`config.mk`:
```
export PLATFORM = asap7
export DESIGN_NAME = pipelined_select_mux_flat
export DESIGN_NICKNAME = d
export VERILOG_FILES = /design/src/rtl/alu_pkg.sv /design/src/rtl/pipelined_select_mux_if.sv /design/src/rtl/mux_stage.sv /design/src/rtl/pipelined_select_mux.sv /design/src/flat_wrapper.sv
export SDC_FILE = /design/constraint.sdc
export NUM_CORES = 1
export LEC_CHECK = 0
export CORE_UTILIZATION = 35
export CORNER = BC
export DETAILED_ROUTE_END_ITERATION = 10
export DONT_BUFFER_PORTS = 1
export GPL_TIMING_DRIVEN = 0
export PLACE_DENSITY = 0.52
export SLEW_MARGIN = 15
export SYNTH_ARGS = -nofsm -noshare
export SYNTH_HDL_FRONTEND = slang
export SYNTH_SLANG_ARGS = --single-unit
```
`constraint.sdc`:
```
# times in ps, capacitances in fF
create_clock -name clk -period 160 [get_ports clk]
set_input_delay 8 -clock clk [delete_from_list [all_inputs] [get_ports clk]]
set_output_delay 8 -clock clk [all_outputs]
set_load 5 [all_outputs]
```
`src/rtl/alu_pkg.sv`:
```
// Shared ALU constants and elaboration helpers for the pipelined result mux.
package alu_pkg;

  localparam int ALU_WIDTH     = 16;
  localparam int ALU_NUM_FUNCS = 16;

  // ALU function-select encoding; these values drive the result mux select.
  typedef enum logic [3:0] {
    ALU_ADD   = 4'd0,
    ALU_SUB   = 4'd1,
    ALU_AND   = 4'd2,
    ALU_OR    = 4'd3,
    ALU_XOR   = 4'd4,
    ALU_SLL   = 4'd5,
    ALU_SRL   = 4'd6,
    ALU_SRA   = 4'd7,
    ALU_SLT   = 4'd8,
    ALU_SLTU  = 4'd9,
    ALU_MUL   = 4'd10,
    ALU_MULH  = 4'd11,
    ALU_PASSA = 4'd12,
    ALU_PASSB = 4'd13,
    ALU_NOT   = 4'd14,
    ALU_NOP   = 4'd15
  } alu_func_e;

  // Number of RADIX:1 levels needed to cover n inputs (at least one).
  function automatic int mux_levels(int n, int r);
    int span = 1;
    int lv   = 0;
    for (int i = 0; i < 16; i++) begin
      if (span < n) begin
        span = span * r;
        lv++;
      end
    end
    return (lv == 0) ? 1 : lv;
  endfunction

  // Word count entering level lvl (level 0 = raw inputs).
  function automatic int node_cnt(int n, int r, int lvl);
    int c = n;
    for (int i = 0; i < lvl; i++) c = (c + r - 1) / r;
    return c;
  endfunction

  // Word offset of level lvl inside the flattened data chain.
  function automatic int data_off(int n, int r, int lvl);
    int o = 0;
    for (int i = 0; i < lvl; i++) o += node_cnt(n, r, i);
    return o;
  endfunction

  // Tag = {remaining select bits, err}; it shrinks by rb bits per level.
  function automatic int tag_w(int levels, int rb, int lvl);
    return (levels - lvl) * rb + 1;
  endfunction

  // Bit offset of level lvl inside the flattened tag chain.
  function automatic int tag_off(int levels, int rb, int lvl);
    int o = 0;
    for (int i = 0; i < lvl; i++) o += tag_w(levels, rb, i);
    return o;
  endfunction

endpackage

```
`src/rtl/pipelined_select_mux_if.sv`:
```
// Stream bus of the result mux: producer side (in_*) and consumer side (out_*).
interface pipelined_select_mux_if #(
  parameter int WIDTH  = 16,
  parameter int NUM_IN = 16
);
  localparam int SEL_W = $clog2(NUM_IN);

  logic [NUM_IN*WIDTH-1:0] in_data;
  logic [SEL_W-1:0]        in_sel;
  logic                    in_valid;
  logic                    in_ready;
  logic [WIDTH-1:0]        out_data;
  logic                    out_err;
  logic                    out_valid;
  logic                    out_ready;

  // Environment side: drives requests, consumes results.
  modport master (
    output in_data, in_sel, in_valid, out_ready,
    input  in_ready, out_data, out_err, out_valid
  );

  // Mux side.
  modport slave (
    input  in_data, in_sel, in_valid, out_ready,
    output in_ready, out_data, out_err, out_valid
  );
endinterface

```
`src/rtl/mux_stage.sv`:
```
// One registered RADIX:1 tree level. Consumes the low select bits of the tag,
// forwards the remaining select bits and the err flag with the data.
module mux_stage #(
  parameter int WIDTH    = 16,
  parameter int IN_CNT   = 16,
  parameter int RADIX    = 4,
  parameter int TAG_IN_W = 5
) (
  input  logic                                         clk,
  input  logic                                         rst,
  input  logic                                         in_valid,
  output logic                                         in_ready,
  input  logic [IN_CNT*WIDTH-1:0]                      in_data,
  input  logic [TAG_IN_W-1:0]                          in_tag,
  output logic                                         out_valid,
  input  logic                                         out_ready,
  output logic [((IN_CNT+RADIX-1)/RADIX)*WIDTH-1:0]    out_data,
  output logic [TAG_IN_W-$clog2(RADIX)-1:0]            out_tag
);
  localparam int RB        = $clog2(RADIX);
  localparam int OUT_CNT   = (IN_CNT + RADIX - 1) / RADIX;
  localparam int PAD_CNT   = OUT_CNT * RADIX;
  localparam int TAG_OUT_W = TAG_IN_W - RB;

  logic [PAD_CNT-1:0][WIDTH-1:0] in_pad;
  logic [OUT_CNT-1:0][WIDTH-1:0] mux_nxt, dat_q;
  logic [RB-1:0]                 idx;
  logic [TAG_OUT_W-1:0]          tag_nxt, tag_q;
  logic                          vld_q, load;

  // Tag bit 0 is err; the next RB bits pick within each group.
  assign idx      = in_tag[RB:1];
  assign load     = !vld_q || out_ready;
  assign in_ready = load;

  // Missing inputs of the last group read as zero, so out-of-range selects land on 0.
  for (genvar i = 0; i < PAD_CNT; i++) begin : g_pad
    if (i < IN_CNT) begin : g_in
      assign in_pad[i] = in_data[i*WIDTH +: WIDTH];
    end else begin : g_zero
      assign in_pad[i] = '0;
    end
  end

  for (genvar k = 0; k < OUT_CNT; k++) begin : g_node
    logic [RADIX-1:0][WIDTH-1:0] grp;
    assign grp        = in_pad[k*RADIX +: RADIX];
    assign mux_nxt[k] = grp[idx];
  end

  if (TAG_OUT_W > 1) begin : g_tag_fwd
    assign tag_nxt = {in_tag[TAG_IN_W-1:RB+1], in_tag[0]};
  end else begin : g_tag_last
    assign tag_nxt = in_tag[0];
  end

  // Stage valid: cleared by reset, reloaded whenever the stage can advance.
  always_ff @(posedge clk) begin
    if (rst)       vld_q <= 1'b0;
    else if (load) vld_q <= in_valid;
  end

  // Payload only changes on an actual load; held otherwise (don't-care when empty).
  always_ff @(posedge clk) begin
    if (load && in_valid) begin
      dat_q <= mux_nxt;
      tag_q <= tag_nxt;
    end
  end

  assign out_valid = vld_q;
  assign out_data  = dat_q;
  assign out_tag   = tag_q;
endmodule

```
`src/rtl/pipelined_select_mux.sv`:
```
// Registered N:1 select mux built as a chain of mux_stage levels with a
// valid/ready handshake. Level data/tags live in flat chains so every level
// can have its own width without unused padding.
module pipelined_select_mux
  import alu_pkg::*;
#(
  parameter int WIDTH  = ALU_WIDTH,
  parameter int NUM_IN = ALU_NUM_FUNCS,
  parameter int RADIX  = 4
) (
  input  logic                 clk,
  input  logic                 rst,
  pipelined_select_mux_if.slave bus
);
  localparam int SEL_W   = $clog2(NUM_IN);
  localparam int RB      = $clog2(RADIX);
  localparam int LEVELS  = mux_levels(NUM_IN, RADIX);
  localparam int SW_TOT  = LEVELS * RB;
  localparam int DAT_TOT = data_off(NUM_IN, RADIX, LEVELS + 1);
  localparam int TAG_TOT = tag_off(LEVELS, RB, LEVELS + 1);
  localparam int DO_LAST = data_off(NUM_IN, RADIX, LEVELS);
  localparam int TO_LAST = tag_off(LEVELS, RB, LEVELS);

  logic [DAT_TOT*WIDTH-1:0] dat_chain;
  logic [TAG_TOT-1:0]       tag_chain;
  logic [LEVELS:0]          vld_pipe, rdy_pipe;
  logic [SEL_W-1:0]         sel;
  logic                     sel_err;
  logic                     last_err;
  logic [WIDTH-1:0]         last_dat;

  assign sel     = bus.in_sel;
  assign sel_err = 32'(sel) >= NUM_IN;

  // Level 0 feeds raw inputs; select zero-extended to the bits all levels consume.
  assign dat_chain[NUM_IN*WIDTH-1:0] = bus.in_data;
  assign tag_chain[SW_TOT:0]         = {SW_TOT'(sel), sel_err};
  assign vld_pipe[0]                 = bus.in_valid;
  assign rdy_pipe[LEVELS]            = bus.out_ready;
  assign bus.in_ready                = rdy_pipe[0];

  for (genvar j = 0; j < LEVELS; j++) begin : g_lvl
    localparam int IC   = node_cnt(NUM_IN, RADIX, j);
    localparam int OC   = node_cnt(NUM_IN, RADIX, j + 1);
    localparam int DO_I = data_off(NUM_IN, RADIX, j);
    localparam int DO_O = data_off(NUM_IN, RADIX, j + 1);
    localparam int TW_I = tag_w(LEVELS, RB, j);
    localparam int TW_O = tag_w(LEVELS, RB, j + 1);
    localparam int TO_I = tag_off(LEVELS, RB, j);
    localparam int TO_O = tag_off(LEVELS, RB, j + 1);

    mux_stage #(
      .WIDTH   (WIDTH),
      .IN_CNT  (IC),
      .RADIX   (RADIX),
      .TAG_IN_W(TW_I)
    ) u_stage (
      .clk      (clk),
      .rst      (rst),
      .in_valid (vld_pipe[j]),
      .in_ready (rdy_pipe[j]),
      .in_data  (dat_chain[DO_I*WIDTH +: IC*WIDTH]),
      .in_tag   (tag_chain[TO_I +: TW_I]),
      .out_valid(vld_pipe[j+1]),
      .out_ready(rdy_pipe[j+1]),
      .out_data (dat_chain[DO_O*WIDTH +: OC*WIDTH]),
      .out_tag  (tag_chain[TO_O +: TW_O])
    );
  end

  assign last_dat = dat_chain[DO_LAST*WIDTH +: WIDTH];
  assign last_err = tag_chain[TO_LAST];

  // Outputs read zero when empty; an errored beat always carries zero data.
  assign bus.out_valid = vld_pipe[LEVELS];
  assign bus.out_err   = vld_pipe[LEVELS] && last_err;
  assign bus.out_data  = (vld_pipe[LEVELS] && !last_err) ? last_dat : '0;
endmodule

```
`src/flat_wrapper.sv`:
```
// flat-port wrapper written by rule: the top's interface ports become plain ports
module pipelined_select_mux_flat import alu_pkg::*;
#(
  parameter int WIDTH  = ALU_WIDTH,
  parameter int NUM_IN = ALU_NUM_FUNCS,
  parameter int RADIX  = 4
)
  (clk, rst, bus_in_data, bus_in_sel, bus_in_valid, bus_out_ready, bus_in_ready, bus_out_data, bus_out_err, bus_out_valid);
  pipelined_select_mux_if #(.WIDTH(WIDTH), .NUM_IN(NUM_IN)) bus_i ();
  input  logic clk;
  input  logic rst;
  input wire logic [$bits(bus_i.in_data)-1:0] bus_in_data;
  input wire logic [$bits(bus_i.in_sel)-1:0] bus_in_sel;
  input wire logic [$bits(bus_i.in_valid)-1:0] bus_in_valid;
  input wire logic [$bits(bus_i.out_ready)-1:0] bus_out_ready;
  output wire logic [$bits(bus_i.in_ready)-1:0] bus_in_ready;
  output wire logic [$bits(bus_i.out_data)-1:0] bus_out_data;
  output wire logic [$bits(bus_i.out_err)-1:0] bus_out_err;
  output wire logic [$bits(bus_i.out_valid)-1:0] bus_out_valid;
  assign bus_i.in_data = bus_in_data;
  assign bus_i.in_sel = bus_in_sel;
  assign bus_i.in_valid = bus_in_valid;
  assign bus_i.out_ready = bus_out_ready;
  assign bus_in_ready = bus_i.in_ready;
  assign bus_out_data = bus_i.out_data;
  assign bus_out_err = bus_i.out_err;
  assign bus_out_valid = bus_i.out_valid;
  pipelined_select_mux #(.WIDTH(WIDTH), .NUM_IN(NUM_IN), .RADIX(RADIX)) u_core (.clk(clk), .rst(rst), .bus(bus_i));
endmodule
```
Yosys cells after proc, flatten, opt, wreduce, memory -nomap -nowiden --
Cells that the tools add are included. W data, S select, Z words.
Storage, ports and cells: register bits 84, bits in latches 0, RAM bits 0, bits in read-only memories 0, input bits 264, logic and storage cells 27, memories kept 0
Operators by class: add/sub/neg operators 0, multiply operators 0, divide/modulo/power cells 0, magnitude comparators 2, equal/unequal tests 0, shift-type cells 0, mux-type cells 11, bitwise operators 0, reductions and logical operators 6
Operators by type and width (number):
- $bmux W16 S2 | 5
- $mux W16 | 6
- $lt A2 B3 Y1 const B | 2
- $logic_and A1 B1 Y1 | 2
- $logic_not A1 Y1 | 2
- $logic_or A1 B1 Y1 | 2

Logic depth before layout (Yosys ltp) --
Gate-level depths: netlist of the first run.
word-level depth 4, mapped depth 6, depth with buffers taken out 3

Modules after synthesis --
From an unflattened synthesis of the first run, not the netlist that was laid out.
Second synthesis, totals: cell total of the unflattened synthesis 679, area total of the unflattened synthesis 81.619 µm²
By module, submodules not included:
- mux_stage at u_core.g_lvl[0].u_stage | instances 1, cells each 521, area an instance 61.980 µm², seq. area each 19.829 µm²
- mux_stage at u_core.g_lvl[1].u_stage | instances 1, cells each 136, area an instance 16.286 µm², seq. area each 5.249 µm²
- pipelined_select_mux | instances 1, cells each 22, area an instance 3.353 µm², seq. area each 0.000 µm²

Worst setup path before layout of the first run --
Ideal clock, no wire load.
path type register -> register, start reg u_core.g_lvl[1].u_stage.vld_q, end reg u_core.g_lvl[1].u_stage.dat_q, in the netlist u_core.g_lvl[1].u_stage.out_data[0], library setup time 15.1 ps, arrival time 148.4 ps, required time 144.9 ps, path slack -3.5 ps, stages on the path, launching flop included 7, period minus slack after synthesis 163.5 ps, path through DFFHQNx1 BUFx6f OR2x2 BUFx6f NAND2x2 BUFx12f OA31x2
On the way: longest elaborated chain between the ends 3
RTL lines:
- start: declaration | line mux_stage.sv:29 | logic vld_q, load;
- start signal: assignment | line mux_stage.sv:60 | else if (load) vld_q <= in_valid;
- $logic_not A1 Y1 | line mux_stage.sv:33 | assign load = !vld_q || out_ready;
- $logic_or A1 B1 Y1 | line mux_stage.sv:33
- $logic_and A1 B1 Y1 | line mux_stage.sv:65 | if (load && in_valid) begin
- end signal: assignment | line mux_stage.sv:66 | dat_q <= mux_nxt;
- end: declaration | line mux_stage.sv:26 | logic [OUT_CNT-1:0][WIDTH-1:0] mux_nxt, dat_q;
No other way between the ends. A chain may end at the register's enable or synchronous reset.

Worst setup path in the final report of the first run --
start reg u_core.g_lvl[1].u_stage.vld_q, end reg u_core.g_lvl[0].u_stage.dat_q, in the netlist u_core.g_lvl[0].u_stage.out_data[37]
On the way: longest elaborated chain between the ends 4
RTL lines (line):
- $logic_not A1 Y1 | mux_stage.sv:33
- $logic_or A1 B1 Y1 (2 in series) | mux_stage.sv:33
- $logic_and A1 B1 Y1 | mux_stage.sv:65
- end signal: assignment | mux_stage.sv:66
- end: declaration | mux_stage.sv:26
No other way between the ends.

==> results of run 1 <==
final cells by class:
cell class	instances	area [um2]	share of cell area
tie cells	1	0.0437	0.000298
clock buffers	15	2.13	0.0145
inverters	54	2.41	0.0164
clock inverters	1	0.0729	0.000496
flip-flops and latches	84	24.5	0.167
repair buffers	398	29.8	0.203
multi-input cells	506	76.6	0.521
plain buffers	70	7.67	0.0522
well taps	128	3.73	0.0254
cells in the mapped netlist:
| cell | n |
|---|---|
| OA211x2 | 32 |
| AO211x2 | 128 |
| BUFx3 | 20 |
| AO31x2 | 64 |
| INVx2 | 2 |
| BUFx12f | 1 |
| BUFx2 | 47 |
| INVx1 | 52 |
| OA31x2 | 17 |
| OR2x2 | 1 |
| NOR2x1 | 82 |
| OR3x1 | 1 |
| AND2x2 | 128 |
| BUFx6f | 3 |
| NAND2x1 | 32 |
| TIELOx1 | 1 |
| AOI21x1 | 2 |
| NAND2x2 | 1 |
| AO21x1 | 18 |
| BUFx4f | 1 |
| DFFHQNx1 | 84 |
power by group:
group	switching (W)	internal, W	leakage [nW]
registers	0.000126	0.000951	12.9
clock network	0.000290	0.000342	1.86
logic	0.000464	0.000644	67.1
metal layers:
metal,vias to the layer above,track usage
M1,3343,-
M2,4306,0.199
M3,428,0.168
M4,164,0.0298
M5,2,0.0389
M6,2,0
M7,-,0
kinds of logic (layout without fill, tap and decap cells):
group | count (synthesis) | in the layout | synth area share
compound gates | 261 | 261 | 0.498
flops | 84 | 84 | 0.226
buf+inv | 126 | 538 | 0.0773
other cells | 1 | 1 | 0.000403
simple gates | 245 | 245 | 0.198
sequential cells by signal, indices dropped and copies added (netlist names):
name                            cells
u_core.g_lvl.u_stage.out_data      80
u_core.g_lvl.u_stage.out_tag        2
u_core.g_lvl.u_stage.out_valid      2
how the worst max path moves through the flow:
stage                                            from                              endpoint  slack [ps]  depth (start not counted)
global route        u_core.g_lvl[1].u_stage.out_valid  u_core.g_lvl[0].u_stage.out_data[42]          -6                          5
finish              u_core.g_lvl[1].u_stage.out_valid  u_core.g_lvl[0].u_stage.out_data[37]        -0.2                          5
global placement    u_core.g_lvl[0].u_stage.out_valid  u_core.g_lvl[0].u_stage.out_data[42]         -19                          5
floorplan           u_core.g_lvl[1].u_stage.out_valid   u_core.g_lvl[1].u_stage.out_data[2]          -3                          6
CTS                 u_core.g_lvl[1].u_stage.out_valid   u_core.g_lvl[0].u_stage.out_data[0]         0.6                          4
detailed placement  u_core.g_lvl[0].u_stage.out_valid  u_core.g_lvl[0].u_stage.out_data[44]         -19                          5
critical path, stage by stage, from the launching register on:
cell      delay, ps
DFFHQNx1         45
OA31x2           32
BUFx12f          17
BUFx12f          16
BUFx12f          16
AO31x2           17
through the flow:
stage	hold WS (ps)	area (um2)	TNS (ps)	total power [W]	util
global route	-6.80	147	-154	0.00289	0.485
global placement	3.05	112	-1023	0.00190	0.371
detailed placement	3.19	112	-1106	0.00191	0.371
finish	-4.30	147	-0.159	0.00282	0.485
floorplan	2.73	109	-25.2	0.00180	-
CTS	-26.7	129	0	0.00266	0.426
timing repair:
item	in CTS	in global routing
setup buffers	5	6
setup endpoints to repair	87	93
pin swaps	1	31
gates resized for setup	22	39
hold buffers	175	210
endpoints found under the hold margin	68	75
cloned	0	2
==> results.toml, run 1 <==
[drt]
m2Wirelength_mm = 1.25
wl_m3_mm = 1.39
top_layer_used = "M7"
drt_pass1_iterations = 4
first_iter_violations = 96
ant_nets = 0
drc_errors = 0
wl_mm = 3.05
via_per_inst = 6.56
via_count = 8245
detail_route.wl_per_cell_um = 2.43
dr_wl_m4_um = 197

[die]
die_h_um = 19.6
start_util = 0.358
die_width_um = 19.6
ioPinCount = 283
rows = 64
die-area_um2 = 384
core_area_um2 = 303

[critical_path]
r2r_slack_ps = -0.2
cp-start-kind = "flip-flop"
crit-reg2reg-capture = "u_core.g_lvl[0].u_stage.out_data[37]"
path_class = "reg2reg"
worst-endpoint-arrival_ps = 201
r2r_cells = 5
endpoint_kind = "flip-flop"
worstReg2RegStart = "u_core.g_lvl[1].u_stage.out_valid"
worstPathRequired_ps = 201
worstPathMaxFanout = 10

[yosys]
ys_seq_area_frac = 0.226
synth_area_per_cell_um2 = 0.151
yosysWarnings = 1
syn_area_um2 = 108
synthCells = 717
yosysTopAreaCell = "AO211x2"
yosysUniqueCellTypes = 21
syn-num-nets = 981
netlist.area_leader.share = 0.275
synth_area_leaders = "AO211x2 28%, DFFHQNx1 23%, AO31x2 14%"
synth_seq_cells = 84

[timing]
rsz0062_at_grt = "true"
fmax_mhz = 6240
worst_hold_slack_ps = -4.30
relSlewSlack = 0.836
setup_viol = 1
period_share = 1.00
finalMaxSlewViolations = 0
fin_skew_ps = 3.21
hold_viol_final = 54
worst_pin_slew_ps = 52.5
period_needed_ps = 160
finalWorstSetupSlack_ps = -0.159

[clocking]
ctsHtreeMaxLevel = 3
cts_made_buffers = 9
cts_tree = "done"
clock-sinks = 84
clock_path_buffers = 2
root_buffer = "BUFx4"
clk_latency_ps = 49
clk_pin_slew_worst_paths_ps = 21

[global_routing]
grt_pass1_vias = 7771
globalRoute.totalOverflow = 0
grt_usage = 0.0889
grt_max_degree = 14
grt_pass1_wl_mm = 4.22

[hold_path]
min_path_type = "in2reg"
min_to = "u_core.g_lvl[0].u_stage.out_data[28]"
whs_path_depth = 4
hp-start = "bus_in_data[124]"

[layout]
synthToLayoutAreaGrowth_pct = 35.5
nets = 1388
fillers = 1380
drive_gt1_frac = 0.777
final_common_cell = "BUFx2"
final_cells = 1257
layout_common_cells = "426 x BUFx2, 128 x AND2x2, 128 x AO211x2"
n_antenna_cell = 0

[placement]
place_hpwl_mm = 2.32
place_ws_ps = -19.0
gp_congestion = 0.596
port_buffers = 0
place_inst = 845

[run_status]
violations = "negative hold slack, negative setup slack"
run_status = "finished, violations left"

[pwr]
peakVddDrop_mv = 6.61
power_leakage_nw = 81.9
powerDensity_mw_per_mm2 = 19200

[job]
max_cap_violations = 0
(Power assumes the default switching activity.)
==> run 2, diff against run 1 <==
--- a/config.mk
+++ b/config.mk
@@ -5,12 +5,14 @@
 export SDC_FILE = /design/constraint.sdc
 export NUM_CORES = 1
 export LEC_CHECK = 0
-export CORE_UTILIZATION = 35
+export CELL_PAD_IN_SITES_DETAIL_PLACEMENT = 0
+export CELL_PAD_IN_SITES_GLOBAL_PLACEMENT = 1
+export CORE_UTILIZATION = 30
 export CORNER = BC
 export DETAILED_ROUTE_END_ITERATION = 10
 export DONT_BUFFER_PORTS = 1
 export GPL_TIMING_DRIVEN = 0
-export PLACE_DENSITY = 0.52
+export PLACE_DENSITY = 0.56
 export SLEW_MARGIN = 15
 export SYNTH_ARGS = -nofsm -noshare
 export SYNTH_HDL_FRONTEND = slang
==> run 2 against run 1 <==
Net effect:
- sequential power hardly changed
- power is 5.1% lower
- core utilization is 7.9 points lower
- the flow still finishes with violations (negative hold slack, negative setup slack)
- clock power shrank 18%
- largest cell class unchanged
- register-to-register slack barely moved
==> results.toml, run 2 (synthesized netlist as in run 1, its figures left out) <==
[placement]
place_hpwl_mm = 2.48
port_buffers = 0
gp_congestion = 0.565
dpl_cell_area_um2 = 113

[layout]
synthToLayoutAreaGrowth_pct = 34.0
final_common_cell = "BUFx2"
drive_gt1_frac = 0.773
largest_reg_flops = 80
layout_common_cells = "439 x BUFx2, 128 x AND2x2, 128 x AO211x2"
nets = 1394
n_antenna_cell = 0
final_cell_area_um2 = 145

[critical_path]
worstPathRequired_ps = 200
worstPathMaxFanout = 10
path_cells = "OA31x2, BUFx12f, BUFx4f, AO31x2"
cp-start-kind = "flip-flop"
r2r_cells = 4
worst-endpoint-arrival_ps = 201
path_class = "reg2reg"
slowest_delay_ps = 46
cpMaxStageDelayCell = "DFFHQNx1"
r2r_slack_ps = -0.6
crit-reg2reg-capture = "u_core.g_lvl[0].u_stage.out_data[14]"
endpoint_kind = "flip-flop"
worstReg2RegStart = "u_core.g_lvl[1].u_stage.out_valid"

[die]
die_width_um = 21.0
core_area_um2 = 358
ioPinCount = 283
rows = 70
die_h_um = 21.0
die-area_um2 = 442
start_util = 0.303

[timing]
relSlewSlack = 0.850
finalMaxSlewViolations = 0
worst_hold_slack_ps = -3.23
worst_pin_slew_ps = 47.9
period_share = 1.00
finalWorstSetupSlack_ps = -0.603
setup-tns-final_ps = -1.65
setup_viol = 5
fmax_mhz = 6230
rsz0062_at_grt = "true"
hold_viol_final = 50
period_needed_ps = 161
fin_skew_ps = 3.28

[drt]
wl_mm = 3.10
detail_route.wl_per_cell_um = 2.43
drt_pass1_iterations = 4
first_iter_violations = 85
via_count = 8279
via_per_inst = 6.49
drc_errors = 0
ant_nets = 0

[pwr]
power.total_w = 0.00268
swShare = 0.317
p_comb_frac = 0.407
switching_power_w = 0.000849
internal-power_w = 0.00183
powerDensity_mw_per_mm2 = 18400
peakVddDrop_mv = 4.57
power_leakage_nw = 79.5
clockPowerShare = 0.193
p_seq_frac = 0.400

[global_routing]
grt_max_degree = 13
grt_usage = 0.0812
globalRoute.totalOverflow = 0
grt_pass1_wl_mm = 4.31
grt_pass1_vias = 7717

[clocking]
cts_tree = "done"
cts_made_buffers = 9
clk_pin_slew_worst_paths_ps = 20
ctsHtreeMaxLevel = 3
clock-sinks = 84
clock_path_buffers = 2
clk_latency_ps = 49
root_buffer = "BUFx4"

[run_status]
violations = "negative hold slack, negative setup slack"
run_status = "finished, violations left"

[hold_path]
hp-start = "bus_in_data[248]"
whs_path_depth = 4
min_to = "u_core.g_lvl[0].u_stage.out_data[56]"
min_path_type = "in2reg"

[job]
max_cap_violations = 0
## run 2: cell count changes in the layout (fill, tap and decap cells not counted), moves of 2 or more
cell	delta
BUFx12f	-8
BUFx2	+13
BUFx3	+5
BUFx6f	-2
NOR2x1	+7
NOR2x2	-7
## run 2: critical path, delay by kind of cell (launching register included)
kind            cells  cell delay [ps]
compound gates      2               54
flops               1               46
buf+inv             2               43
## run 2: repair_timing
item,in CTS,in global routing
endpoints found under the setup margin,86,89
hold buffers,177,214
hold endpoints to repair,68,71
setup buffers,6,7
cloned,0,1
pin swaps,1,6
gates resized for setup,20,7
## run 2: final cells by class
cell class / instances / area, um2
Fill cell: 1747 / 213
Timing Repair Buffer: 404 / 29.8
Clock buffer: 16 / 1.72
Buffer: 70 / 6.58
Multi-Input combinational cell: 506 / 76.2
Inverter: 54 / 2.42
Tie cell: 1 / 0.0437
Sequential cell: 84 / 24.5
Tap cell: 140 / 4.08
## run 2: how the worst max path moves through the flow
| stage | start | end | slack, ps | depth (start not counted) |
|---|---|---|---|---|
| 6_report | u_core.g_lvl[1].u_stage.out_valid | u_core.g_lvl[0].u_stage.out_data[14] | -0.6 | 4 |
| 5_1_grt | u_core.g_lvl[1].u_stage.out_valid | u_core.g_lvl[0].u_stage.out_data[61] | -6 | 5 |
| 4_1_cts | u_core.g_lvl[1].u_stage.out_valid | u_core.g_lvl[1].u_stage.out_data[15] | -0.2 | 6 |
| 3_5_place_dp | u_core.g_lvl[0].u_stage.out_valid | u_core.g_lvl[0].u_stage.out_data[16] | -20 | 5 |
| 3_3_place_gp | u_core.g_lvl[0].u_stage.out_valid | u_core.g_lvl[0].u_stage.out_data[42] | -19 | 5 |
| 2_1_floorplan | u_core.g_lvl[1].u_stage.out_valid | u_core.g_lvl[1].u_stage.out_data[2] | -3 | 6 |
## run 2: metrics by stage
stage	cells	worst slack (ps)	util	hold WS [ps]
finish	1275	-0.603	0.406	-3.23
global route	1275	-5.77	0.406	-5.90
CTS	1055	-0.204	0.360	-25.7
detailed placement	857	-20.2	0.315	3.21
global placement	857	-19.0	0.315	3.15
floorplan	717	-2.52	-	2.73
## run 2: routing by layer
metal,part of all wire,wire (um),vias up,track usage
M1,-,-,3355,-
M2,0.43,1320,4332,0.188
M3,0.44,1370,408,0.147
M4,0.070,216,184,0.0301
M5,0.063,195,0,0.0346
M6,0,0,0,0
M7,0,0,-,0
## run 2: power by group through the flow
stage                     logic, W  registers, W  clock network [W]
after CTS                 0.000952       0.00107           0.000529
after detailed placement  0.000818       0.00109                  0
after floorplan           0.000736       0.00106                  0
after global placement    0.000817       0.00109                  0
after global routing       0.00114       0.00108           0.000548
final                      0.00109       0.00107           0.000516
==> run 3, diff against run 2 <==
--- a/config.mk
+++ b/config.mk
@@ -5,14 +5,14 @@
 export SDC_FILE = /design/constraint.sdc
 export NUM_CORES = 1
 export LEC_CHECK = 0
+export ABC_AREA = 1
 export CELL_PAD_IN_SITES_DETAIL_PLACEMENT = 0
 export CELL_PAD_IN_SITES_GLOBAL_PLACEMENT = 1
 export CORE_UTILIZATION = 30
 export CORNER = BC
 export DETAILED_ROUTE_END_ITERATION = 10
 export DONT_BUFFER_PORTS = 1
-export GPL_TIMING_DRIVEN = 0
-export PLACE_DENSITY = 0.56
+export PLACE_DENSITY = 0.58
 export SLEW_MARGIN = 15
 export SYNTH_ARGS = -nofsm -noshare
 export SYNTH_HDL_FRONTEND = slang
==> run 3 against run 2 <==
Net effect:
- the flow still finishes with violations (negative hold slack, negative setup slack)
- clock power rose by 16%
- largest power group unchanged
- via count up 12%
- largest cell class unchanged
- power grew 3.0%
==> results.toml, run 3 <==
[drt]
drt_pass1_iterations = 4
via_per_inst = 6.02
wl_mm = 2.97
first_iter_violations = 95
detail_route.wl_per_cell_um = 1.93
ant_nets = 0
drc_errors = 0
via_count = 9265

[global_routing]
grt_max_degree = 130
gr-max-usage-layer = "M2"
grtUsagem3 = 0.145
grt_usage = 0.0770
use_m2 = 0.176
grt_pass1_wl_mm = 4.18
grt_pass1_vias = 8331
grtUsagem4 = 0.0269
globalRoute.totalOverflow = 0

[yosys]
netlist_top_cells_count = "272 x NOR2x1, 195 x OAI21x1, 122 x NAND2x1, 84 x DFFHQNx1, 49 x AOI21x1"
synth_ff_type = "DFFHQNx1"
synthCells = 916
yosysMostFrequentCell = "NOR2x1"
synth_area_leaders = "DFFHQNx1 23%, NOR2x1 23%, OAI21x1 22%"
netlist.area_leader.share = 0.232
yosysWarnings = 1
synth_seq_cells = 84
synth_area_per_cell_um2 = 0.115
yosysUniqueCellTypes = 19
synth-async-reset-ratio = 0
syn-num-nets = 1180
yosysTopAreaCell = "DFFHQNx1"
ys_seq_area_frac = 0.232
syn_area_um2 = 105

[clocking]
cts_tree = "done"
cts_made_buffers = 9
clock-sinks = 84
clk_pin_slew_worst_paths_ps = 20
clk_latency_ps = 49
clock_path_buffers = 2
ctsHtreeMaxLevel = 3
root_buffer = "BUFx4"

[critical_path]
cpMaxStageDelayCell = "DFFHQNx1"
cp_top_family = "buffers and inverters"
worst-endpoint-arrival_ps = 208
crit_buf_inv = 3
r2r_slack_ps = -7
worstPathRequired_ps = 201
path_class = "reg2reg"
path_cells = "BUFx3, NOR2x2, AOI21x1, BUFx6f, BUFx6f, OR2x2, NAND2x2"
worstPathMaxFanout = 8
cpMostUsedCell = "BUFx6f"
endpoint_kind = "flip-flop"
slowest_delay_ps = 42
cp-start-kind = "flip-flop"

[die]
rows = 69
die_width_um = 20.7
core_area_um2 = 348
ioPinCount = 283
die_h_um = 20.7
start_util = 0.303
die-area_um2 = 430

[timing]
rsz0062_at_grt = "true"
setup_viol = 62
finalMaxSlewViolations = 0
relSlewSlack = 0.0723
setup-tns-final_ps = -203
period_needed_ps = 167
hold_viol_final = 64
fin_skew_ps = 3.24
fmax_mhz = 5990
worst_pin_slew_ps = 297
finalWorstSetupSlack_ps = -6.84
worst_hold_slack_ps = -15.6
period_share = 1.04

[layout]
layout_common_cells = "473 x BUFx2, 271 x NOR2x1, 195 x OAI21x1"
drive_gt1_frac = 0.463
final_cell_area_um2 = 147
final_cells = 1538
n_antenna_cell = 0
nets = 1660
largest_reg_flops = 80
fillers = 1830
synthToLayoutAreaGrowth_pct = 39.0
final_common_cell = "BUFx2"

[placement]
place_hpwl_mm = 2.13
gp_congestion = 0.577
port_buffers = 0
dpl_cell_area_um2 = 109
place_inst = 1049

[pwr]
power.total_w = 0.00276
powerDensity_mw_per_mm2 = 18800
peakVddDrop_mv = 5.07
power_leakage_nw = 87.9

[run_status]
violations = "negative hold slack, negative setup slack"
run_status = "finished, violations left"

[job]
max_cap_violations = 0

[hold_path]
min_path_type = "in2reg"
## run 3: final cells by class
class,instances,area [um2],share of cell area
Tap cell,138,4.02,0.0275
Clock buffer,13,1.90,0.0129
Sequential cell,84,24.5,0.167
Inverter,30,1.43,0.00975
Multi-Input combinational cell,730,72.0,0.491
Clock inverter,2,0.146,0.000995
Tie cell,1,0.0437,0.000298
Timing Repair Buffer,540,42.5,0.290
## run 3: timing repair
item | CTS | global route
hold endpoints to repair | 84 | 84
endpoints found under the setup margin | 33 | 94
resized for setup | 8 | 13
hold buffers | 215 | 257
pin swaps | 5 | 5
setup buffers | 1 | 0
gates cloned | 0 | 1
## run 3: logic make-up (layout without fill, tap and decap cells)
| logic type | Yosys count | in the layout | share of synthesized area |
|---|---|---|---|
| and+or+nand+nor | 468 | 468 | 0.395 |
| AOI/OAI and AO/OA | 262 | 262 | 0.287 |
| buffers and inverters | 101 | 585 | 0.0850 |
| DFF | 84 | 84 | 0.232 |
| other | 1 | 1 | 0.000415 |
## run 3: metal layers
| metal | routed length, um | part of all wire |
|---|---|---|
| M7 | 0 | 0 |
| M6 | 0 | 0 |
| M5 | 155 | 0.052 |
| M4 | 214 | 0.072 |
| M3 | 1400 | 0.47 |
| M2 | 1200 | 0.40 |
## run 3: report_power, final
group / total, W / switching (W) / internal [W]
Clock: 0.000598 / 0.000283 / 0.000316
Sequential: 0.00103 / 0.0000784 / 0.000950
Combinational: 0.00113 / 0.000555 / 0.000574
Total: 0.00276 / 0.000916 / 0.00184
## run 3: path summary, 6_finish.rpt
kind	from	endpoint	depth (start not counted)
worst min-delay path	bus_in_data[63]	u_core.g_lvl[0].u_stage.out_data[15]	5
worst min register to register	u_core.g_lvl[0].u_stage.out_data[39]	u_core.g_lvl[0].u_stage.out_data[39]	3
worst max register to register	u_core.g_lvl[1].u_stage.out_valid	u_core.g_lvl[0].u_stage.out_data[51]	7
worst max-delay path	u_core.g_lvl[1].u_stage.out_valid	u_core.g_lvl[0].u_stage.out_data[51]	7
## run 3: per-stage QoR
| step | utilization | worst slack [ps] |
|---|---|---|
| 2_1_floorplan | - | -1.42 |
| 3_3_place_gp | 0.314 | -8.76 |
| 3_5_place_dp | 0.314 | -7.67 |
| 4_1_cts | 0.365 | -6.04 |
| 5_1_grt | 0.421 | -14.4 |
| 6_report | 0.421 | -6.84 |
## run 3: tightest hold or removal path, cell delays in order
cell     delay (ps)
NOR2x1            6
NOR2x1            7
BUFx2            13
OAI21x1           8
NAND2x1           5
